[src/rtl/ar_burst_addr_gen.sv]
// Read-burst address sequencer: accepts one AR command and emits one beat
// address per data beat (FIXED / INCR / WRAP), with ID, index, last and
// error flags for the read slave to build RID/RLAST/RRESP.
module ar_burst_addr_gen #(
    parameter int ADDR_W = 32,
    parameter int ID_W   = 4
) (
    input  logic              ACLK,
    input  logic              ARESET,
    input  logic              cmd_valid,
    output logic              cmd_ready,
    input  logic [ADDR_W-1:0] cmd_addr,
    input  logic [3:0]        cmd_len,
    input  logic [1:0]        cmd_size,
    input  logic [1:0]        cmd_burst,
    input  logic [ID_W-1:0]   cmd_id,
    output logic              beat_valid,
    input  logic              beat_ready,
    output logic [ADDR_W-1:0] beat_addr,
    output logic [ID_W-1:0]   beat_id,
    output logic [3:0]        beat_idx,
    output logic              beat_last,
    output logic              beat_err
);

    typedef enum logic {
        S_IDLE  = 1'b0,
        S_BURST = 1'b1
    } state_t;

    localparam logic [1:0] BURST_FIXED = 2'b00;
    localparam logic [1:0] BURST_INCR  = 2'b01;
    localparam logic [1:0] BURST_WRAP  = 2'b10;
    localparam logic [1:0] BURST_RSVD  = 2'b11;

    // Control state
    state_t            r_state;
    state_t            w_state_next;

    // Per-burst captured context
    logic [3:0]        r_len;
    logic [1:0]        r_mode;      // effective sequencing mode: FIXED/INCR/WRAP
    logic [ADDR_W-1:0] r_bmask;     // bytes-per-beat minus one
    logic [ADDR_W-1:0] r_wmask;     // wrap span minus one (WRAP mode only)

    // Registered beat outputs
    logic [ADDR_W-1:0] r_addr;
    logic [ID_W-1:0]   r_id;
    logic [3:0]        r_idx;
    logic              r_last;
    logic              r_err;

    // Command decode
    logic              w_accept;
    logic              w_beat_fire;
    logic [1:0]        w_size_eff;
    logic [ADDR_W-1:0] w_cmd_bmask;
    logic [4:0]        w_beats;
    logic [6:0]        w_span;
    logic [ADDR_W-1:0] w_cmd_wmask;
    logic              w_wrap_len_ok;
    logic              w_wrap_legal;
    logic              w_unaligned;
    logic              w_cmd_err;
    logic [1:0]        w_cmd_mode;
    logic [ADDR_W-1:0] w_cmd_addr0;

    // Next-beat address generation
    logic [ADDR_W-1:0] w_step_addr;
    logic [ADDR_W-1:0] w_incr_addr;
    logic [ADDR_W-1:0] w_wrap_addr;
    logic [ADDR_W-1:0] w_next_addr;
    logic              w_cross_4k;

    assign w_accept    = (r_state == S_IDLE)  && cmd_valid;
    assign w_beat_fire = (r_state == S_BURST) && beat_ready;

    // An 8-byte beat does not fit a 32-bit bus; sequence it as 4 bytes.
    assign w_size_eff  = (cmd_size == 2'd3) ? 2'd2 : cmd_size;

    // Byte-offset mask for the effective beat size
    always_comb begin
        w_cmd_bmask = '0;
        case (w_size_eff)
            2'd0:    w_cmd_bmask = '0;
            2'd1:    w_cmd_bmask = ADDR_W'(1);
            default: w_cmd_bmask = ADDR_W'(3);
        endcase
    end

    assign w_beats       = {1'b0, cmd_len} + 5'd1;
    assign w_span        = {2'b00, w_beats} << w_size_eff;
    assign w_cmd_wmask   = {{(ADDR_W-7){1'b0}}, w_span - 7'd1};
    assign w_wrap_len_ok = (cmd_len == 4'd1) || (cmd_len == 4'd3) ||
                           (cmd_len == 4'd7) || (cmd_len == 4'd15);
    assign w_wrap_legal  = (cmd_burst == BURST_WRAP) && w_wrap_len_ok;
    assign w_unaligned   = |(cmd_addr & w_cmd_bmask);

    // Error sources known at capture time; 4KB crossings are added later.
    assign w_cmd_err = (cmd_size == 2'd3) ||
                       (cmd_burst == BURST_RSVD) ||
                       ((cmd_burst == BURST_WRAP) && !w_wrap_len_ok) ||
                       (w_wrap_legal && w_unaligned);

    // Illegal WRAP lengths and the reserved encoding fall back to INCR.
    always_comb begin
        w_cmd_mode = BURST_INCR;
        if (cmd_burst == BURST_FIXED) begin
            w_cmd_mode = BURST_FIXED;
        end else if (w_wrap_legal) begin
            w_cmd_mode = BURST_WRAP;
        end
    end

    // Only a legal WRAP aligns beat 0; FIXED/INCR start at the raw address.
    assign w_cmd_addr0 = w_wrap_legal ? (cmd_addr & ~w_cmd_bmask) : cmd_addr;

    assign w_step_addr = r_addr + r_bmask + ADDR_W'(1);
    assign w_incr_addr = (r_addr & ~r_bmask) + r_bmask + ADDR_W'(1);
    assign w_wrap_addr = (r_addr & ~r_wmask) | (w_step_addr & r_wmask);

    // Select the address of the following beat for the active mode
    always_comb begin
        w_next_addr = r_addr;
        case (r_mode)
            BURST_FIXED: w_next_addr = r_addr;
            BURST_WRAP:  w_next_addr = w_wrap_addr;
            default:     w_next_addr = w_incr_addr;
        endcase
    end

    assign w_cross_4k = (w_next_addr[ADDR_W-1:12] != r_addr[ADDR_W-1:12]);

    // State register
    always_ff @(posedge ACLK) begin
        if (ARESET) begin
            r_state <= S_IDLE;
        end else begin
            r_state <= w_state_next;
        end
    end

    // Next-state logic: one burst in flight, back to idle after the last beat
    always_comb begin
        w_state_next = r_state;
        case (r_state)
            S_IDLE:  if (cmd_valid)             w_state_next = S_BURST;
            S_BURST: if (beat_ready && r_last)  w_state_next = S_IDLE;
            default:                            w_state_next = S_IDLE;
        endcase
    end

    // Handshake outputs decoded straight from the state register
    always_comb begin
        cmd_ready  = (r_state == S_IDLE);
        beat_valid = (r_state == S_BURST);
    end

    // Capture command, advance beat on handshake, clear on burst completion
    always_ff @(posedge ACLK) begin
        if (ARESET) begin
            r_len   <= '0;
            r_mode  <= BURST_FIXED;
            r_bmask <= '0;
            r_wmask <= '0;
            r_addr  <= '0;
            r_id    <= '0;
            r_idx   <= '0;
            r_last  <= 1'b0;
            r_err   <= 1'b0;
        end else if (w_accept) begin
            r_len   <= cmd_len;
            r_mode  <= w_cmd_mode;
            r_bmask <= w_cmd_bmask;
            r_wmask <= w_cmd_wmask;
            r_addr  <= w_cmd_addr0;
            r_id    <= cmd_id;
            r_idx   <= 4'd0;
            r_last  <= (cmd_len == 4'd0);
            r_err   <= w_cmd_err;
        end else if (w_beat_fire) begin
            if (r_last) begin
                r_addr <= '0;
                r_id   <= '0;
                r_idx  <= 4'd0;
                r_last <= 1'b0;
                r_err  <= 1'b0;
            end else begin
                r_addr <= w_next_addr;
                r_idx  <= r_idx + 4'd1;
                r_last <= ((r_idx + 4'd1) == r_len);
                r_err  <= r_err | w_cross_4k;
            end
        end
    end

    assign beat_addr = r_addr;
    assign beat_id   = r_id;
    assign beat_idx  = r_idx;
    assign beat_last = r_last;
    assign beat_err  = r_err;

endmodule

[config.mk]
export PLATFORM = ihp-sg13g2
export DESIGN_NAME = ar_burst_addr_gen
export DESIGN_NICKNAME = d
export VERILOG_FILES = /design/src/rtl/ar_burst_addr_gen.sv
export SDC_FILE = /design/constraint.sdc
export NUM_CORES = 1
export LEC_CHECK = 0
export ABC_AREA = 1
export BUFFER_PORTS_ARGS = -buffer_cell sg13g2_buf_2
export CAP_MARGIN = 20
export CORE_AREA = 18 18 138 141
export DETAILED_ROUTE_END_ITERATION = 12
export DIE_AREA = 0 0 156 159
export MAX_ROUTING_LAYER = Metal4
export PLACE_DENSITY = 0.77
export SKIP_CTS_REPAIR_TIMING = 1
export SLEW_MARGIN = 30
export SYNTH_ARGS = -nofsm -noshare
export SYNTH_HDL_FRONTEND = slang
export SYNTH_SLANG_ARGS = --single-unit
[constraint.sdc]
create_clock -name ACLK -period 2.36 [get_ports ACLK]
set_input_delay 0.236 -clock ACLK [delete_from_list [all_inputs] [get_ports ACLK]]
set_output_delay 0.236 -clock ACLK [all_outputs]
set_load 0.01 [all_outputs]
; ---- After elaboration in Yosys (flattened, before gate mapping)
; Index checks and enable logic that the tools add are counted.
[word_totals]
regBits = 88
input_bits = 48
word_cells = 87
out_inout_bits = 44
[op_classes]
addsub = 7
mux = 22
n_eq_ne = 12
n_reduce_logical = 23
bitwise = 11
n_shift = 1
[ops]
columns = operator, n
row1 = $and 32x32->32, 4
row2 = $mux 32, 4
row3 = $add 32x1->32 const B, 2
row4 = $add 32x32->32, 2
row5 = $not 32->32, 2
row6 = $pmux 32 s2, 1
row7 = $and 32x7->32, 1
row8 = $not 7->32, 1
row9 = $or 32x32->32, 1
row10 = $reduce_or 32->1, 1
row11 = $ne 20x20->1, 1
row12 = $mux 4, 4
row13 = $eq 2x2->1 const B, 4
row14 = $mux 1, 8
row15 = $shl 5x2->7, 1
row16 = $sub 7x1->7 const B, 1
row17 = $logic_and 1x1->1, 6
row18 = $logic_not 2->1, 3
row19 = $logic_or 1x1->1, 6
row20 = $mux 2, 3
row21 = $add 4x1->5 const B, 1
row22 = $add 4x1->4 const B, 1
row23 = $eq 4x1->1 const B, 1
row24 = $eq 4x2->1 const B, 1
row25 = other kinds (14), 16

; ---- Logic depth before layout (Yosys ltp)
[depth]
depth_word = 10
depth_mapped = 18
ltp_nobuf = 18

; ---- Worst setup path after synthesis
; No wires, ideal clock.
[synth_timing]
path_type = register to register
from = register r_addr[1] (netlist: beat_addr[1])
to = register r_addr[30] (netlist: beat_addr[30])
setup_time_ns = 0.126
t_arrival_ns = 2.247
t_required_ns = 2.234
synth_period_minus_slack_ns = 2.373
path_slack_ns = -0.013
n_path_buf = 0
stages_incl_launch_ff = 19
cell_sequence = dfrbpq_1 > nor2_2 > nor2_2 > nand4_1 > nor3_2 > nand4_1 > nor3_2 > nand4_1 > nor3_2 > nand4_1 > nor3_2 > nand4_1 > nor2_2 > nand2_2 > nor2_2 > nand2_2 > nand2b_1 > nand3_1 > a21oi_1
[synth_between]
elab_chain_cells = 8
word_cells_on_any_way = 11
classes_between = add/sub: 4 / mux: 4 / bitwise: 3
[synth_rtl]
columns = item, line_no
row1 = from (decl), 47  ; logic [ADDR_W-1:0] r_addr;
row2 = from (signal assigned), 176  ; r_addr <= w_cmd_addr0;
row3 = from (signal assigned), 189  ; r_addr <= w_next_addr;
row4 = $add 32x32->32, 118  ; assign w_step_addr = r_addr + r_bmask + ADDR_W'(1);
row5 = $add 32x1->32, 118
row6 = $and 32x7->32, 120  ; assign w_wrap_addr = (r_addr & ~r_wmask) | (w_step_addr & r_wmask);
row7 = $or 32x32->32, 120
row8 = $pmux 32 s2 (*), 125  ; case (r_mode)
row9 = $mux 32 (*), 182  ; if (r_last) begin
row10 = $mux 32 (*), 181  ; end else if (w_beat_fire) begin
row11 = $mux 32 (*), 171  ; end else if (w_accept) begin
; Every way passes the cells marked *; elsewhere a longest branch is shown, timed or not. The select of a mux whose other input is x is not followed.
; A chain may end at the register's enable or synchronous reset.

; ---- Worst setup path after layout
[layout_timing]
from = register r_addr[4] (netlist: beat_addr[4])
to = register r_addr[21] (netlist: beat_addr[21])
; The elaborated chain is that of the path after synthesis.

==> metrics <==
share of layout cells above drive strength 1 19.9%; NetSw 504 uW; CP max-delay cell nand4_1; pins over their fanout limit 1; height of the die 159 um; Tmin final 2.46 ns; simple-gate share of the synthesized area 22.1%; worst setup path startpoint beat_addr[4]; Initial Util 43.5%; CP Capture Type flop; failing checks max-fanout violations, negative setup slack; via/cell ratio 5.63; initial DRC count 279; die area 0.0248 mm2; CTS buffer count 17; HPWL Detailed 11600 um; final instance area 0.00836 mm2; max-slew violations 0; TAP cells 0; GR Overflow Total 0; WP depth 22; Rel. slew slack 87.8%; Seq pwr share 56.2%; status finished, violations left; clock sinks 57; post-synthesis compound-gate area fraction 22.6%; dpl cells 624; Area after DPL 0.00761 mm2; core area 0.0145 mm2; final period utilization 104%; register area share after synthesis 44.4%; Power Density 303 mW/mm2; Setup Viol. Count Final 4; worst path required time 2.56 ns; syn avg cell area 13.5 um2; XOR/XNOR share of the synthesized area 2.31%; placer's final routability congestion estimate 0.667; Final nets 730; vias after detailed routing 3867; leakage 0.421 uW; Clock Power Share 32.0%; class of the worst hold path in -> reg; final setup margin -0.103 ns; boundary pin count 92; main area contributors after synthesis dfrbpq_1 (44%), a21oi_1 (7.9%), a22oi_1 (6.2%), inv_1 (6.2%), nand2_1 (5.5%); Internal 2020 uW; WL per Instance 21.9 um; Setup TNS -0.226 ns; Initial DRT Pass Iterations 5; Hold Fails Final Rpt 0; initial antenna violation count 0; Critical R2R Capture beat_addr[21]; top-count cell post-synth inv_1; maximum clock insertion buffer count 2; R2R cell count 22; vias in the first global route 3710; Max Clock Freq 406 MHz; Top Family by Delay on Critical Path simple AND/OR/NAND/NOR gates; Synth area leader dfrbpq_1; combinational share of power 11.8%; r2r startpoint beat_addr[4]; multiplexer share of the synthesized area 0%; most instantiated cells after synthesis inv_1 (71), dfrbpq_1 (57), a21oi_1 (55), nand2_1 (48), nor2_1 (47); largest family of logic cells by synthesized area compound AO/OA/AOI/OAI gates; Clk Latency, worst-skew pair 0.33 ns; CP cell instances nand2_1 > inv_2 > nand4_1 > nor3_2 > nand4_1 > nor3_2 > nand4_1 > nor3_2 > nand4_1 > buf_1 > buf_1 > buf_1 > buf_1 > buf_1 > buf_1 > buf_1 > buf_1 > nor2_1 > inv_1 > nand2_1 > nand3_1 > a21oi_1; Crit path largest cell delay 0.21 ns; crit-path max FO 4; Finished Layout Cells 687; Metal3 routed WL 6470 um; Worst Path Buf+Inv 10; flops & latches, synth 57; DRT antenna net count 0; Yosys top cell area share 44.4%; Critical Path Source Type flop; CP arrival 2.67 ns; worst-margin pin slew 0.307 ns; Routed Metal4 length 730 um; GRT Util Overall 11.2%; crit path capture beat_addr[21]; ys flop type dfrbpq_1; residual DRC count 0; Post-Syn Area 0.00629 mm2; Die Width 156 um; Syn. warnings 1; global-route wire length before repair 23100 um; clock transition at the registers of the reported paths 0.03 ns; WS Path Type reg -> reg; TritonCTS clock tree built; DRT Metal2 WL 7820 um; Total Wirelength 15000 um; Antenna Cells 0; Highest Signal Layer Metal4; RSZ-0062 raised after global routing true; Syn Inst Count 465; Worst Skew 0.00386 ns; VDD IR-drop max 0.00507 V; largest net degree at the start of global routing 17; Area Overhead vs Synth 33.0%; htree depth 4; cell repeated most along the worst path buf_1; Max-Cap Viols 0; clk root buf buf_4; reg2reg setup slack -0.10 ns; row cnt 32; Yosys cell types 26; Switching Share 19.9%; Port Buf Inserts 91
flip-flops by register name, summed over array words and instances, names as in the netlist:
signal	cells
beat_addr	32
beat_err	1
beat_id	4
beat_idx	4
beat_last	1
beat_valid	1
r_bmask	2
r_len	4
r_mode	2
r_wmask	6
cells in the final DEF, fill, tap and decap left out, types with 3 or more instances in the layout:
cell / netlist / layout
xor2_1: 3 / 3
buf_2: 0 / 92
dfrbpq_2: 0 / 4
nor2_1: 47 / 45
nand2_2: 2 / 6
nor2_2: 5 / 7
a22oi_1: 36 / 36
a21oi_1: 55 / 55
nor3_2: 5 / 5
nand3_1: 26 / 26
a221oi_1: 8 / 8
inv_2: 1 / 5
buf_8: 0 / 16
dfrbpq_1: 57 / 53
nor2b_1: 5 / 4
xnor2_1: 7 / 7
buf_1: 19 / 69
nor3_1: 6 / 6
nand2b_1: 5 / 5
o21ai_1: 37 / 37
a21o_1: 6 / 6
inv_1: 71 / 74
tiehi: 1 / 57
and2_1: 3 / 3
nand4_1: 9 / 9
nand2_1: 48 / 44
power by group through the flow:
stage,clock network (uW),registers (uW),logic [uW]
after floorplan,0,1430,155
after global placement,0,1430,274
after detailed placement,0,1430,280
after CTS,824,1420,282
after global routing,871,1430,335
final,810,1420,299
through the flow:
step	power, uW	worst slack (ns)	hold slack (ns)	utilization [%]
floorplan	1590	-0.00591	0.279	-
global placement	1700	-0.0434	0.300	52.6
detailed placement	1710	-0.110	0.302	52.6
CTS	2530	-0.125	0.0898	55.6
global route	2630	-0.331	0.0796	57.8
finish	2530	-0.103	0.103	57.8
worst min path at each step:
| stage | startpoint | endpoint | slack, ns | cells past startpoint |
|---|---|---|---|---|
| after floorplan | r_mode[1] | r_mode[1] | 0.28 | 2 |
| after global placement | r_wmask[0] | r_wmask[0] | 0.30 | 2 |
| after detailed placement | r_len[1] | r_len[1] | 0.30 | 2 |
| after CTS | cmd_len[1] | r_len[1] | 0.09 | 3 |
| after global routing | cmd_id[0] | beat_id[0] | 0.08 | 3 |
| final | cmd_len[2] | r_len[2] | 0.10 | 3 |
tightest hold or removal path, stage by stage:
cell     delay [ns]
buf_2          0.07
nand2_1        0.04
o21ai_1        0.05
area by class of cell:
cell class	instances	area [um2]
sequential	57	2800
clock inverter	7	38.1
inverter	72	401
timing repair buffer	161	1340
tie	57	414
multi-input combinational	316	2980
fill	824	6100
clock buffer	17	392
kinds of logic (layout without fill, tap and decap cells):
group | Yosys count | count (layout)
AO/OA/AOI/OAI | 142 | 142
XOR/XNOR | 10 | 10
buffers and inverters | 91 | 257
flip-flops | 57 | 57
other | 1 | 57
AND/OR/NAND/NOR | 164 | 164
routing by layer:
layer	up-vias	global-route usage, %
Metal1	2019	-
Metal2	1702	20.5
Metal3	146	12.6
Metal4	0	0.0719
Metal5	-	-
Power figures use the tool's default switching activity.
